File: src/rtl/accumulator_pkg.sv
// accumulator_pkg: shared state encoding and default sizing for the window controller
package accumulator_pkg;

    typedef enum logic {IDLE, RUN} state_t;

    localparam int ACC_WIDTH  = 32;
    localparam int ACC_WINDOW = 10;
    localparam int ACC_DEPTH  = 4;

endpackage

File: src/rtl/accumulator_window_ctrl_if.sv
// accumulator_window_ctrl_if: valid/ready result stream leaving the window controller
interface accumulator_window_ctrl_if
    import accumulator_pkg::*;
#(
    parameter int WIDTH = ACC_WIDTH
);

    logic [WIDTH-1:0] out_data;
    logic             out_valid;
    logic             out_ready;

    modport master (output out_data, output out_valid, input out_ready);
    modport slave  (input out_data, input out_valid, output out_ready);

endinterface

File: src/rtl/sum_fifo.sv
// sum_fifo: synchronous FIFO with wrap-around pointers carrying an extra lap bit for full/empty
module sum_fifo #(
    parameter int WIDTH = 32,
    parameter int DEPTH = 4
) (
    input  logic                   clk,
    input  logic                   rst,
    input  logic                   push,
    input  logic [WIDTH-1:0]       din,
    input  logic                   pop,
    output logic [WIDTH-1:0]       dout,
    output logic                   empty,
    output logic                   full,
    output logic [$clog2(DEPTH):0] count
);

    localparam int AW = $clog2(DEPTH);

    logic [WIDTH-1:0] mem [DEPTH];
    logic [AW:0]      wr_q, wr_d, rd_q, rd_d;
    logic             wr_en, rd_en;

    assign count = wr_q - rd_q;
    assign empty = wr_q == rd_q;
    assign full  = wr_q[AW] != rd_q[AW] && wr_q[AW-1:0] == rd_q[AW-1:0];
    assign dout  = mem[rd_q[AW-1:0]];
    assign rd_en = pop && !empty;
    assign wr_en = push && (!full || rd_en);

    // a full FIFO still accepts a push when the head leaves on the same edge
    always_comb begin
        wr_d = wr_en ? wr_q + (AW+1)'(1) : wr_q;
        rd_d = rd_en ? rd_q + (AW+1)'(1) : rd_q;
    end

    // pointer registers
    always_ff @(posedge clk) begin
        if (rst) begin
            wr_q <= '0;
            rd_q <= '0;
        end else begin
            wr_q <= wr_d;
            rd_q <= rd_d;
        end
    end

    // storage needs no reset: an entry is only read after it was written
    always_ff @(posedge clk) begin
        if (wr_en) mem[wr_q[AW-1:0]] <= din;
    end

endmodule

File: src/rtl/accumulator_window_ctrl.sv
// accumulator_window_ctrl: slices the accumulator running total into per-window results
module accumulator_window_ctrl
    import accumulator_pkg::*;
#(
    parameter int WIDTH  = ACC_WIDTH,
    parameter int WINDOW = ACC_WINDOW,
    parameter int DEPTH  = ACC_DEPTH
) (
    input  logic                        clk,
    input  logic                        rst,
    input  logic                        en,
    input  logic [WIDTH-1:0]            sum,
    output logic                        acc_clr,
    accumulator_window_ctrl_if.master   out_if,
    output logic [$clog2(DEPTH):0]      level,
    output logic                        overflow
);

    localparam int            CW   = $clog2(WINDOW);
    localparam logic [CW-1:0] LAST = CW'(WINDOW - 1);

    state_t        state_q, state_d;
    logic [CW-1:0] cnt_q, cnt_d;
    logic          ovf_q, ovf_d;
    logic          last, push, pop, empty, full;

    assign last             = state_q == RUN && cnt_q == LAST;
    assign push             = last;
    assign pop              = out_if.out_valid && out_if.out_ready;
    assign acc_clr          = state_q == IDLE || last;
    assign out_if.out_valid = !empty;
    assign overflow         = ovf_q;

    // en alone picks the next state; the window counter restarts on wrap, abort or idle
    always_comb begin
        state_d = en ? RUN : IDLE;
        cnt_d   = (state_q == RUN && en && !last) ? cnt_q + CW'(1) : '0;
        ovf_d   = ovf_q || (push && full && !pop);
    end

    // control registers
    always_ff @(posedge clk) begin
        if (rst) begin
            state_q <= IDLE;
            cnt_q   <= '0;
            ovf_q   <= 1'b0;
        end else begin
            state_q <= state_d;
            cnt_q   <= cnt_d;
            ovf_q   <= ovf_d;
        end
    end

    sum_fifo #(
        .WIDTH(WIDTH),
        .DEPTH(DEPTH)
    ) u_fifo (
        .clk  (clk),
        .rst  (rst),
        .push (push),
        .din  (sum),
        .pop  (pop),
        .dout (out_if.out_data),
        .empty(empty),
        .full (full),
        .count(level)
    );

endmodule

File: src/flat_wrapper.sv
// flat-port wrapper written by rule: the top's interface ports become plain ports
module accumulator_window_ctrl_flat import accumulator_pkg::*;
#(
    parameter int WIDTH  = ACC_WIDTH,
    parameter int WINDOW = ACC_WINDOW,
    parameter int DEPTH  = ACC_DEPTH
)
  (clk, rst, en, sum, acc_clr, level, overflow, out_if_out_data, out_if_out_valid, out_if_out_ready);
  accumulator_window_ctrl_if #(.WIDTH(WIDTH)) out_if_i ();
  input  logic clk;
  input  logic rst;
  input  logic en;
  input  logic [WIDTH-1:0] sum;
  output logic acc_clr;
  output logic [$clog2(DEPTH):0] level;
  output logic overflow;
  output wire logic [$bits(out_if_i.out_data)-1:0] out_if_out_data;
  output wire logic [$bits(out_if_i.out_valid)-1:0] out_if_out_valid;
  input wire logic [$bits(out_if_i.out_ready)-1:0] out_if_out_ready;
  assign out_if_out_data = out_if_i.out_data;
  assign out_if_out_valid = out_if_i.out_valid;
  assign out_if_i.out_ready = out_if_out_ready;
  accumulator_window_ctrl #(.WIDTH(WIDTH), .WINDOW(WINDOW), .DEPTH(DEPTH)) u_core (.clk(clk), .rst(rst), .en(en), .sum(sum), .acc_clr(acc_clr), .out_if(out_if_i), .level(level), .overflow(overflow));
endmodule
File: config.mk
export PLATFORM = ihp-sg13g2
export DESIGN_NAME = accumulator_window_ctrl_flat
export DESIGN_NICKNAME = d
export VERILOG_FILES = /design/src/rtl/accumulator_pkg.sv /design/src/rtl/accumulator_window_ctrl_if.sv /design/src/rtl/sum_fifo.sv /design/src/rtl/accumulator_window_ctrl.sv /design/src/flat_wrapper.sv
export SDC_FILE = /design/constraint.sdc
export NUM_CORES = 1
export LEC_CHECK = 0
export ABC_AREA = 1
export BUFFER_PORTS_ARGS = -buffer_cell sg13g2_buf_2
export CORE_UTILIZATION = 54
export DETAILED_ROUTE_END_ITERATION = 7
export PLACE_DENSITY = 0.79
export SLEW_MARGIN = 20
export SYNTH_ARGS = -nofsm -noshare
export SYNTH_HDL_FRONTEND = slang
export SYNTH_SLANG_ARGS = --single-unit
File: constraint.sdc
create_clock -name clk -period 1.1 [get_ports clk]
set_input_delay 0.055 -clock clk [delete_from_list [all_inputs] [get_ports clk]]
set_output_delay 0.055 -clock clk [all_outputs]
set_load 0.1 [all_outputs]
* Word-level counts from Yosys, hierarchy flattened *
Memories as Yosys holds them, arrays and structs flattened. A register that Yosys moved wholly into a read port is not among the register bits.
Index checks and enable logic that the tools add are counted.

storage, ports and cells
  input bits = 36
  word-level logic and storage cells = 38
  flip-flop bits (word level) = 12
  bits in writable memories = 128
  output and inout bits = 38
  memories = 1

operators by class
  bitwise operators = 2
  $add $sub $neg = 4
  equality and inequality tests = 4
  muxes and demuxes = 5
  reductions and logical operators = 17

memories
  name               depth  bits a word  rd ports  clocked after Yosys merged registers in  wr ports  line            source
  u_core.u_fifo.mem  4      32           1         1                                        1         sum_fifo.sv:19  logic [WIDTH-1:0] mem [DEPTH];

operators with widths
  cell                                                            number
  1-bit logical AND                                               9
  3-bit by 1-bit adder with 3-bit output (second input constant)  2
  4-bit by 1-bit adder with 4-bit output (second input constant)  1
  4-bit == test (second input constant)                           1
  1-bit logical NOT                                               4
  2-bit 2-to-1 mux                                                2
  3-bit == test                                                   1
  1-bit logical OR                                                3
  1-bit 2-to-1 mux                                                3
  3-bit subtractor                                                1
  2-bit == test                                                   1
  1-bit NOT                                                       2
  2-bit OR reduction                                              1
  1-bit != test                                                   1

* Depth between registers and ports, before layout *
Gate-level depths: netlist of the first run.

  depth in word-level cells = 8
  mapped depth = 9
  depth with buffers taken out = 6

* Modules after synthesis *
From an unflattened synthesis of the first run, not the netlist that was laid out.

unflattened totals
  cells, all modules = 806
  area, all modules = 13,409.0 um^2

modules (own cells, without submodules)
  module                   sequential area each (um^2)  cells each  area an instance (um^2)  times used
  sum_fifo                 6,662.5                      773         12,870.1                 1
  accumulator_window_ctrl  293.9                        33          538.9                    1

* Worst setup path before layout of the first run *
OpenSTA, ideal clock, no wires.

  path type = register to register
  start = register u_core.u_fifo.wr_q[0]
  end = register u_core.u_fifo.rd_q[2]
  stages on the path, launching flop included = 8
  setup slack = -0.608 ns
  path buffers = 1
  library setup time = 0.121 ns
  arrival = 1.588 ns
  clock period less this slack = 1.708 ns
  required time = 0.979 ns
  path through = dfrbpq_1 -> buf_8 -> xor2_1 -> nor2_2 -> nand2_2 -> nand2_1 -> nand2b_1 -> nor2b_1

on the way
  word-level cells in the longest chain between the ends = 4

RTL lines
  what                        line                           source
  from (decl)                 sum_fifo.sv:20                 logic [AW:0] wr_q, wr_d, rd_q, rd_d;
  from (signal assigned)      sum_fifo.sv:42                 wr_q <= wr_d;
  3-bit == test (*)           sum_fifo.sv:24                 assign empty = wr_q == rd_q;
  1-bit logical NOT (*)       accumulator_window_ctrl.sv:31  assign out_if.out_valid = !empty;
  named net out_if_out_valid  flat_wrapper.sv:18             output wire logic [$bits(out_if_i.out_valid)-1:0] out_if_out_valid;
  1-bit logical AND           accumulator_window_ctrl.sv:29  assign pop = out_if.out_valid && out_if.out_ready;
  1-bit logical AND (*)       sum_fifo.sv:27                 assign rd_en = pop && !empty;
  to (signal assigned)        sum_fifo.sv:43                 rd_q <= rd_d;
  to (decl)                   sum_fifo.sv:20

Mark *: on every way through the listed nets, which the timed path passes. The rest lies on a longest branch.
A chain may end at the register's enable or synchronous reset.

==> results.md, run 1 <==
- Post-Syn Area per Cell: 16.4 um^2
- Critical path capture point type: output pin
- R2r setup slk: -0.30 ns
- Fraction of layout cells with a size suffix above 1: 41.2%
- Total power: 13.8 mW
- DRT Metal2 WL: 21.8 mm
- Synthesized area: 13800 um^2
- RePlAce Congestion: 0.509
- Die area: 37900 um^2
- Clk buf depth: 3
- Syn Inst Count: 837
- FF+latch area: 6970 um^2
- DRC viols: 0
- Max-slew violations: 0
- Most frequent cells in the layout: 178 x nand2_2, 142 x tiehi, 136 x dfrbpq_1
- Tapcells: 0
- Yosys Warn Count: 1
- Worst Setup EP: out_if_out_data[30]
- CTS tree: done
- Highest clock rate: 684 MHz
- DRT iter0 DRCs: 1221
- Die height: 195 um
- CP Data Required Time: 1.04 ns
- Multi-input gate area: 5920 um^2
- Clock sinks: 142
- Routed Metal3 length: 15.8 mm
- Slew HR: 87.7%
- Inserted Clock Buffers: 49
- Worst Hold Class: in -> reg
- Setup Skew: 0.00866 ns
- Worst-path clk slew: 0.03 ns
- Reg2Reg Depth: 11
- PortBufs: 73
- Metal4 WL: 6.86 mm
- CTS H-tree depth: 5
- Leakage: 456 nW
- Per-cell routed wire length: 35.0 um
- Endpoints failing setup: 171
- Initial antenna violation count: 0
- Area share of the largest cell type after synthesis: 50.5%
- Gr ovfl total: 0
- CP Data Arrival Time: 1.41 ns
- WL final: 44.7 mm
- Die W: 195 um
- Slew at the pin with the worst max-slew slack: 0.308 ns
- Vias in the first global route: 7350
- Final Hold Vio Count: 0
- Core area: 24700 um^2
- Most common cell after layout, fill and taps aside: nand2_2
- Worst-path fanout max: 6
- Total track usage: 11.9%
- WS Path Type: reg -> out
- R2R Path End: u_core.u_fifo.mem[0][10]$_DFFE_PP_
- Clock latency on the worst-skew pair: 0.38 ns
- Unrepaired setup endpoints after global routing: true
- Crit start category: register
- Row count: 41
- First-pass GRT wire length: 52.3 mm
- Seq/Total Area, Yosys: 50.5%
- DR vias/cell: 6.69
- Initial Utilization: 55.7%
- Reg2reg start: u_core.u_fifo.wr_q[1]$_SDFFE_PP0P_
- Root Driver: buf_8
- Max-fanout violation count: 1
- Synth area leaders: dfrbpq_1 51%, nand2_1 11%, nand4_1 7.6%, nand2_2 7.4%, a21oi_1 4.5%
- Final period util: 133%
- Largest net degree at the start of global routing: 17
- Yosys top cell by area: dfrbpq_1
- Status: finished with violations
- Maximum vdd drop: 15.9 mV
- Layout Utilization: 90.9%
- Max-cap violations: 0
- # diodes: 0
- Violated checks: fanout limit, setup timing
- HPWL Detailed: 20.7 mm
- Final ANT Viol Nets: 0
- Final Net Count: 1299
- Yosys reg bits: 142
- Layout area overhead: 63.1%
- DR pass1 iterations: 5
- Min Clock Period, post-route: 1.46 ns
- Worst setup margin: -0.362 ns
- I/O pins: 74
- Fillers: 529
- Number of library cell types mapped by synthesis: 22
- Via Count: 8532
- PD cells: 613 nW/um^2
[cell families after synthesis]
kind of cell,synth area share (%)
flops,50.5
other cells,0.0527
buf+inv,11.0
simple gates,28.7
compound gates,9.11
xor+xnor,0.633
[worst min path at each step]
| stage | startpoint | to | slack (ns) | depth (start not counted) |
|---|---|---|---|---|
| after global placement | rst | u_core.overflow$_SDFF_PP0_ | 0.18 | 2 |
| after floorplan | rst | u_core.overflow$_SDFF_PP0_ | 0.11 | 1 |
| after CTS | rst | u_core.overflow$_SDFF_PP0_ | 0.15 | 3 |
| after detailed placement | rst | u_core.overflow$_SDFF_PP0_ | 0.19 | 2 |
| after global routing | rst | u_core.overflow$_SDFF_PP0_ | 0.15 | 3 |
| final | rst | u_core.overflow$_SDFF_PP0_ | 0.18 | 3 |
[critical path: stages (launching register included)]
cell and delay, ns:
dfrbpq_2 0.25, buf_1 0.13, buf_8 0.09, buf_1 0.10
a21oi_1 0.11, a22oi_1 0.20, buf_16 0.14
[where the power goes]
part	switching, mW	internal [mW]
clock	2.12	4.35
sequential	0.00124	7.00
combinational	0.176	0.115
[layout make-up]
type	count	area share [%]
inverters	42	1.14
repair buffers	308	29.8
clock buffers	49	6.70
flip-flops and latches	142	31.0
clock inverters	14	0.339
multi-input cells	578	26.4
tie cells	142	4.59
[repair_timing]
item                       4_1_cts  5_1_grt
setup endpoints to repair      158      173
hold buffers                    35        0
resized for setup              163      147
cloned                           0        0
setup buffers                   34       33
hold endpoints to repair       142        0
pin swaps                       34       74
[cells in the mapped netlist, drive strengths merged]
| master | instances |
|---|---|
| nand2 | 305 |
| dfrbpq | 142 |
| nand4 | 96 |
| buf | 74 |
| a21oi | 68 |
| inv | 42 |
| a22oi | 32 |
| o21ai | 32 |
| nor2 | 16 |
| nand3 | 10 |
| nor2b | 6 |
| nand2b | 4 |
| nor3 | 3 |
| xnor2 | 3 |
| xor2 | 3 |
| tiehi | 1 |
[state kept, by name, indices dropped and copies added, names as in the netlist, named ones only]
| name | count |
|---|---|
| u_core.u_fifo.mem | 128 |
| u_core.cnt_q | 4 |
| u_core.u_fifo.rd_q | 3 |
| u_core.u_fifo.wr_q | 3 |
| u_core.overflow | 1 |
| u_core.state_q | 1 |
[through the flow]
stage          instance area, um^2  TNS (ns)  hold WS [ns]  setup WS (ns)  std cells
2_1_floorplan                15600    -80.97         0.108         -0.608        978
3_3_place_gp                 17500     -1.81         0.185        -0.0761       1118
3_5_place_dp                 17500     -4.16         0.190         -0.112       1118
4_1_cts                      21000    -11.50         0.147         -0.295       1249
5_1_grt                      22500    -44.32         0.150         -0.433       1275
6_report                     22500    -31.64         0.183         -0.362       1275
[routing by layer]
metal	vias up	global-route usage, %	part of all wire [%]
Metal1	3665	-	-
Metal2	4041	32.5	49
Metal3	805	16.3	35
Metal4	21	0.799	15
Metal5	-	0	0.40
Power figures use the tool's default switching activity.
==> run 2, diff against run 1 <==
--- a/config.mk
+++ b/config.mk
@@ -5,11 +5,10 @@
 export SDC_FILE = /design/constraint.sdc
 export NUM_CORES = 1
 export LEC_CHECK = 0
-export ABC_AREA = 1
 export BUFFER_PORTS_ARGS = -buffer_cell sg13g2_buf_2
-export CORE_UTILIZATION = 54
+export CORE_UTILIZATION = 52
 export DETAILED_ROUTE_END_ITERATION = 7
-export PLACE_DENSITY = 0.79
+export PLACE_DENSITY = 0.77
 export SLEW_MARGIN = 20
 export SYNTH_ARGS = -nofsm -noshare
 export SYNTH_HDL_FRONTEND = slang
==> run 2 against run 1 <==
The run still ends with fanout limit, setup timing unresolved. Register-to-register slack improved by 0.03 ns. Total power increased by 5.3%. Flip-flop and latch count did not move. Critical path depth is 2 higher. Global-route usage decreased by 2.4 points. Largest cell class unchanged. Largest power group unchanged. Highest routed layer is now Metal4.
==> results.md, run 2 <==
- Setup Skew: 0.00794 ns (was 0.00866 ns)
- RePlAce Congestion: 0.503 (was 0.509)
- HPWL Detailed: 14.6 mm (was 20.7 mm)
- Clock latency on the worst-skew pair: 0.37 ns (was 0.38 ns)
- Worst setup margin: -0.265 ns (was -0.362 ns)
- Metal4 WL: 707 um (was 6.86 mm)
- Final Hold Vio Count: 0 (unchanged)
- Tapcells: 0 (unchanged)
- Via Count: 4333 (was 8532)
- PortBufs: 73 (unchanged)
- Max reg flops: 128 (unchanged)
- Per-cell routed wire length: 30.9 um (was 35.0 um)
- CP Data Arrival Time: 1.61 ns (was 1.41 ns)
- Clock sinks: 142 (unchanged)
- Yosys Warn Count: 1 (unchanged)
- DRT iter0 DRCs: 230 (was 1221)
- Highest clock rate: 732 MHz (was 684 MHz)
- Slew at the pin with the worst max-slew slack: 0.214 ns (was 0.308 ns)
- Max-fanout violation count: 1 (unchanged)
- Die area: 34300 um^2 (was 37900 um^2)
- Seq/Total Area, Yosys: 59.3% (was 50.5%)
- First-pass GRT wire length: 36.0 mm (was 52.3 mm)
- Final period util: 124% (was 133%)
- WL final: 23.7 mm (was 44.7 mm)
- Fin Setup TNS: -30.24 ns (was -31.64 ns)
- Worst-path fanout max: 7 (was 6)
- DR vias/cell: 5.64 (was 6.69)
- Clk buf depth: 3 (unchanged)
- Initial antenna violation count: 0 (unchanged)
- HP Start: rst (unchanged)
- I/O pins: 74 (unchanged)
- Status: finished with violations (unchanged)
- Syn Inst Count: 389 (was 837)
- Row count: 39 (was 41)
- Post-Syn Area per Cell: 30.2 um^2 (was 16.4 um^2)
- DRT Metal2 WL: 13.8 mm (was 21.8 mm)
- Synthesized area: 11700 um^2 (was 13800 um^2)
- Layout area overhead: 55.1% (was 63.1%)
- Initial Utilization: 53.2% (was 55.7%)
- Slew HR: 91.5% (was 87.7%)
- Most common cell after layout, fill and taps aside: tiehi (was nand2_2)
- Root Driver: buf_8 (unchanged)
- Final ANT Viol Nets: 0 (unchanged)
- CTS H-tree depth: 5 (unchanged)
- PD cells: 796 nW/um^2 (was 613 nW/um^2)
- Crit start category: register (unchanged)
- Placed Cells: 637 (was 1118)
- Max-cap violations: 0 (unchanged)
- Top_reg_cell synth: dfrbpq_1 (unchanged)
- Reg2reg start: u_core.cnt_q[3]$_SDFF_PP0_ (was u_core.u_fifo.wr_q[1]$_SDFFE_PP0P_)
- Min Clock Period, post-route: 1.37 ns (was 1.46 ns)
- Gr ovfl total: 0 (unchanged)
- Post-route insts no fill: 768 (was 1275)
- # diodes: 0 (unchanged)
- Total power: 14.5 mW (was 13.8 mW)
- Yosys reg bits: 142 (unchanged)
- Number of library cell types mapped by synthesis: 24 (was 22)
- Worst-path clk slew: 0.03 ns (about the same)
- DRC viols: 0 (unchanged)
- Critical Path Source: u_core.cnt_q[3]$_SDFF_PP0_
- Unrepaired setup endpoints after global routing: true (unchanged)
- Max-slew violations: 0 (unchanged)
- WS Path Type: reg -> reg (was reg -> out)
- Commonest cells post-synth: 142 x dfrbpq_1, 69 x mux2_1, 64 x mux2_2, 32 x mux4_1, 16 x buf_8 (was 211 x nand2_1, 142 x dfrbpq_1, 96 x nand4_1, 94 x nand2_2, 68 x a21oi_1)
- Die W: 185 um (was 195 um)
- Synth area leaders: dfrbpq_1 59%, mux2_2 11%, mux2_1 11%, mux4_1 10%, buf_8 3.2% (was dfrbpq_1 51%, nand2_1 11%, nand4_1 7.6%, nand2_2 7.4%, a21oi_1 4.5%)
- Largest net degree at the start of global routing: 17 (unchanged)
- Core area: 22100 um^2 (was 24700 um^2)
- Area share of the largest cell type after synthesis: 59.3% (was 50.5%)
- Routed Metal3 length: 9.26 mm (was 15.8 mm)
- Worst Hold Class: in -> reg (unchanged)
- Maximum vdd drop: 7.87 mV (was 15.9 mV)
- Violated checks: fanout limit, setup timing (unchanged)
- Endpoints failing setup: 173 (was 171)
- Total track usage: 9.45% (was 11.9%)
- Yosys top cell by area: dfrbpq_1 (unchanged)
- Die height: 185 um (was 195 um)
- Fraction of layout cells with a size suffix above 1: 35.4% (was 41.2%)
- Leakage: 481 nW (was 456 nW)
- Vias in the first global route: 4881 (was 7350)
- Most frequent cells in the layout: 142 x tiehi, 135 x dfrbpq_1, 69 x mux2_1 (was 178 x nand2_2, 142 x tiehi, 136 x dfrbpq_1)
- Final Net Count: 792 (was 1299)
- Top-count cell post-synth: dfrbpq_1 (was nand2_1)
- CP Data Required Time: 1.35 ns (was 1.04 ns)
- Inserted Clock Buffers: 49 (unchanged)
- DR pass1 iterations: 4 (was 5)
- CTS tree: done (unchanged)
- Critical path capture point type: register (was output pin)
-- run 2: critical path, stage by stage, from the launching register on --
cell      delay [ns]
dfrbpq_1        0.17
and2_1          0.11
nand3_1         0.17
buf_1           0.13
nor4_2          0.18
buf_2           0.13
buf_8           0.09
buf_1           0.08
mux2_2          0.17
-- run 2: logic make-up (layout without fill, tap and decap cells) --
family	after synthesis	after routing	synth area share (%)
mux	165	165	31.9
flops	142	142	59.3
simple gates	35	35	2.98
buf+inv	31	269	4.19
xor+xnor	9	9	1.11
compound gates	6	6	0.464
other cells	1	142	0.0618
-- run 2: worst paths after layout --
path              cells after the start  slack, ns                            endpoint
setup reg to reg                      8      -0.27   u_core.u_fifo.mem[0][6]$_DFFE_PP_
hold / removal                        3       0.22  u_core.u_fifo.wr_q[1]$_SDFFE_PP0P_
hold reg to reg                       2       0.30          u_core.overflow$_SDFF_PP0_
setup / recovery                      8      -0.27   u_core.u_fifo.mem[0][6]$_DFFE_PP_
-- run 2: through the flow --
| step | instance area [um^2] | setup slack [ns] | utilization (%) | hold slack, ns |
|---|---|---|---|---|
| 2_1_floorplan | 13000 | -0.898 | - | 0.116 |
| 5_1_grt | 18200 | -0.349 | 82.5 | 0.218 |
| 6_report | 18200 | -0.265 | 82.5 | 0.218 |
| 3_3_place_gp | 14800 | -0.141 | 66.9 | 0.223 |
| 3_5_place_dp | 14800 | -0.158 | 66.9 | 0.225 |
| 4_1_cts | 18100 | -0.169 | 81.8 | 0.213 |
-- run 2: area by class of cell --
class	instances	area, um^2
Clock buffer	49	1500
Clock inverter	14	76.2
Fill cell	624	3870
Inverter	2	12.7
Multi-Input combinational cell	215	4320
Sequential cell	142	6970
Tie cell	142	1030
Timing Repair Buffer	204	4300
-- run 2: routing by layer --
metal / GRT usage, % / vias to the layer above / share of wire [%]
Metal2: 25.3 / 2049 / 58
Metal3: 13.7 / 89 / 39
Metal4: 0.0655 / 0 / 3.0
Metal1: - / 2195 / -
Metal5: 0 / - / 0
-- run 2: report_power, final --
part	switching [mW]	internal, mW
logic	0.441	0.484
clock network	1.91	4.35
registers	0.0910	7.22
-- run 2: timing repair --
action	CTS	global route
endpoints found under the setup margin	167	178
hold buffers	36	0
setup buffers	25	12
cloned	0	0
pin swaps	11	9
gates resized for setup	92	18
hold endpoints to repair	141	0
==> run 3, diff against run 2 <==
--- a/config.mk
+++ b/config.mk
@@ -6,8 +6,10 @@
 export NUM_CORES = 1
 export LEC_CHECK = 0
 export BUFFER_PORTS_ARGS = -buffer_cell sg13g2_buf_2
+export CORE_ASPECT_RATIO = 1.1
 export CORE_UTILIZATION = 52
 export DETAILED_ROUTE_END_ITERATION = 7
+export GPL_TIMING_DRIVEN = 1
 export PLACE_DENSITY = 0.77
 export SLEW_MARGIN = 20
 export SYNTH_ARGS = -nofsm -noshare
==> run 3 against run 2 <==
The run still ends with fanout limit, setup timing unresolved. Fmax rose by 6.1%. Clock power hardly changed. Global-route usage shrank 0.33 points. Combinational power rose by 1%. Wire length decreased by 2.4%. Cell area shrank 0.38%. First-iteration DRC count fell by 11%. Cell count decreased by 0.91%. Worst setup slack improved by 0.078 ns.
==> results.md, run 3 (same netlist as run 2, synthesis figures left out) <==
- Status: finished with violations (unchanged)
- Violated checks: fanout limit, setup timing (unchanged)
- WHS: 0.0603 ns (was 0.218 ns)
- Largest net degree at the start of global routing: 17 (unchanged)
- Final Net Count: 785 (was 792)
- PortBufs: 73 (unchanged)
- First-pass GRT wire length: 34.8 mm (was 36.0 mm)
- Die W: 178 um (was 185 um)
- Part of the power in registers: 50.3% (was 50.4%)
- Reg2reg start: u_core.u_fifo.wr_q[0]$_SDFFE_PP0P_ (was u_core.cnt_q[3]$_SDFF_PP0_)
- Clock sinks: 142 (unchanged)
- Fraction of layout cells with a size suffix above 1: 35.3% (was 35.4%)
- Routed Metal3 length: 9.35 mm (was 9.26 mm)
- Root Driver: buf_8 (unchanged)
- DRT Metal2 WL: 13.5 mm (was 13.8 mm)
- HPWL Detailed: 14.5 mm (was 14.6 mm)
- DRT iter0 DRCs: 205 (was 230)
- Placed Cells: 635 (was 637)
- Reg2Reg Depth: 8 (unchanged)
- WL final: 23.1 mm (was 23.7 mm)
- Maximum vdd drop: 13.9 mV (was 7.87 mV)
- Via Count: 4274 (was 4333)
- Unrepaired setup endpoints after global routing: true (unchanged)
- HP Start: out_if_out_ready (was rst)
- Most common cell after layout, fill and taps aside: tiehi (unchanged)
- Slew HR: 91.2% (was 91.5%)
- Int Power: 12.1 mW (about the same)
- Die area: 34300 um^2 (about the same)
- Switching pwr: 2.46 mW (was 2.45 mW)
- Crit path largest cell delay: 0.20 ns (was 0.18 ns)
- DRC viols: 0 (unchanged)
- Clock latency on the worst-skew pair: 0.37 ns (about the same)
- DR vias/cell: 5.62 (was 5.64)
- Clk buf depth: 3 (unchanged)
- Worst setup margin: -0.187 ns (was -0.265 ns)
- Metal4 WL: 247 um (was 707 um)
- Total track usage: 9.12% (was 9.45%)
- Fillers: 654 (was 624)
- Max-cap violations: 0 (unchanged)
- DR pass1 iterations: 4 (unchanged)
- Max-fanout violation count: 1 (unchanged)
- # diodes: 0 (unchanged)
- CP max-delay cell: dfrbpq_2 (was nor4_2)
- Setup Skew: 0.00738 ns (was 0.00794 ns)
- Core area: 22100 um^2 (about the same)
- Row count: 41 (was 39)
- Worst Hold Class: in -> reg (unchanged)
- Worst-path clk slew: 0.03 ns (about the same)
- Layout area overhead: 54.5% (was 55.1%)
- Min Clock Period, post-route: 1.29 ns (was 1.37 ns)
- Hold depth: 4 (was 3)
- R2r setup slk: -0.19 ns (was -0.27 ns)
- Post-Place Worst Slack: -0.176 ns (was -0.158 ns)
- Endpoints failing setup: 166 (was 173)
- Comb power frac: 6.5% (was 6.4%)
- Most used cell along the critical path: nor4_2 (was buf_1)
- CP Data Arrival Time: 1.53 ns (was 1.61 ns)
- Final ANT Viol Nets: 0 (unchanged)
- PD cells: 801 nW/um^2 (was 796 nW/um^2)
- Sw Ratio: 17.0% (was 16.9%)
- Crit start category: register (unchanged)
- Post-route insts no fill: 761 (was 768)
- Highest clock rate: 777 MHz (was 732 MHz)
- Final period util: 117% (was 124%)
- Max reg flops: 128 (unchanged)
- WS Path Type: reg -> reg (unchanged)
- Worst-path fanout max: 8 (was 7)
- Final Hold Vio Count: 0 (unchanged)
- Slew at the pin with the worst max-slew slack: 0.222 ns (was 0.214 ns)
- Gr ovfl total: 0 (unchanged)
- Tapcells: 0 (unchanged)
- CP cell instances: xor2_1, nor4_2, buf_1, nor4_2, buf_2, buf_8, buf_16, mux2_2 (was and2_1, nand3_1, buf_1, nor4_2, buf_2, buf_8, buf_1, mux2_2)
- Max-slew violations: 0 (unchanged)
- Total power: 14.5 mW (about the same)
- Initial antenna violation count: 0 (unchanged)
- Per-cell routed wire length: 30.4 um (was 30.9 um)
- RePlAce Congestion: 0.499 (was 0.503)
- Inserted Clock Buffers: 49 (unchanged)
- Initial Utilization: 53.1% (was 53.2%)
- Critical path capture point type: register (unchanged)
- Finished Cell Area: 18100 um^2 (was 18200 um^2)
- Leakage: 482 nW (was 481 nW)
- R2R Path End: u_core.u_fifo.mem[0][19]$_DFFE_PP_ (was u_core.u_fifo.mem[0][6]$_DFFE_PP_)
- Most frequent cells in the layout: 142 x tiehi, 135 x dfrbpq_1, 69 x mux2_1 (unchanged)
- CTS tree: done (unchanged)
- Clock power frac: 43.2% (about the same)
- DP Area: 14900 um^2 (was 14800 um^2)
- I/O pins: 74 (unchanged)
- CTS H-tree depth: 5 (unchanged)
- Die height: 193 um (was 185 um)
- Vias in the first global route: 4818 (was 4881)
- CP Data Required Time: 1.34 ns (was 1.35 ns)
run 3: changes by cell type in the layout (fill, tap and decap cells not counted), sizes merged:
cell,change
buf,-5
dlygate4sd3,-2
run 3: power by group through the flow:
stage / clock, mW / sequential, mW / combinational (mW)
after CTS: 6.27 / 7.31 / 0.918
final: 6.28 / 7.31 / 0.938
after global placement: 0 / 7.34 / 0.821
after global routing: 6.58 / 7.33 / 0.985
after detailed placement: 0 / 7.36 / 0.832
after floorplan: 0 / 7.32 / 0.453
run 3: cell type report:
type | count | area [um^2] | area share [%]
Timing Repair Buffer | 197 | 4210 | 23.2
Clock inverter | 14 | 76.2 | 0.420
Inverter | 2 | 23.6 | 0.130
Tie cell | 142 | 1030 | 5.68
Sequential cell | 142 | 6970 | 38.4
Multi-Input combinational cell | 215 | 4320 | 23.8
Clock buffer | 49 | 1500 | 8.29
run 3: critical path: cells and delay by family (launching register included):
family	cells	cell delay [ns]
buffers and inverters	4	0.40
and+or+nand+nor	2	0.24
DFF	1	0.20
muxes	1	0.17
xor gates and xnor gates	1	0.16
run 3: worst max path at each step:
stage / from / to / slack, ns / depth (start not counted)
after floorplan: u_core.u_fifo.wr_q[0]$_SDFFE_PP0P_ / u_core.u_fifo.mem[0][10]$_DFFE_PP_ / -0.90 / 6
after global placement: u_core.u_fifo.wr_q[0]$_SDFFE_PP0P_ / u_core.u_fifo.mem[2][12]$_DFFE_PP_ / -0.12 / 7
after detailed placement: u_core.u_fifo.wr_q[0]$_SDFFE_PP0P_ / u_core.u_fifo.mem[2][5]$_DFFE_PP_ / -0.18 / 7
after CTS: register / out_if_out_data[18] / -0.16 / 4
after global routing: u_core.u_fifo.wr_q[0]$_SDFFE_PP0P_ / u_core.u_fifo.mem[0][19]$_DFFE_PP_ / -0.26 / 8
final: u_core.u_fifo.wr_q[0]$_SDFFE_PP0P_ / u_core.u_fifo.mem[0][19]$_DFFE_PP_ / -0.19 / 8
run 3: stage by stage:
stage	TNS, ns	util, %
final	-19.77	82.1
after CTS	-14.48	80.7
after floorplan	-109.56	-
after detailed placement	-15.48	67.5
after global placement	-9.26	67.5
after global routing	-34.02	82.1
run 3: layer usage:
| layer | vias to the layer above | global-route usage [%] | part of all wire (%) |
|---|---|---|---|
| Metal2 | 2054 | 24.2 | 59 |
| Metal3 | 41 | 13.4 | 40 |
| Metal5 | - | 0 | 0 |
| Metal4 | 0 | 0 | 1.1 |
| Metal1 | 2179 | - | - |
run 3: repair_timing:
item / CTS / global route
setup endpoints to repair: 166 / 172
hold buffers: 34 / 0
gates resized for setup: 71 / 34
setup buffers: 22 / 12
hold endpoints to repair: 138 / 0
pin swaps: 9 / 7
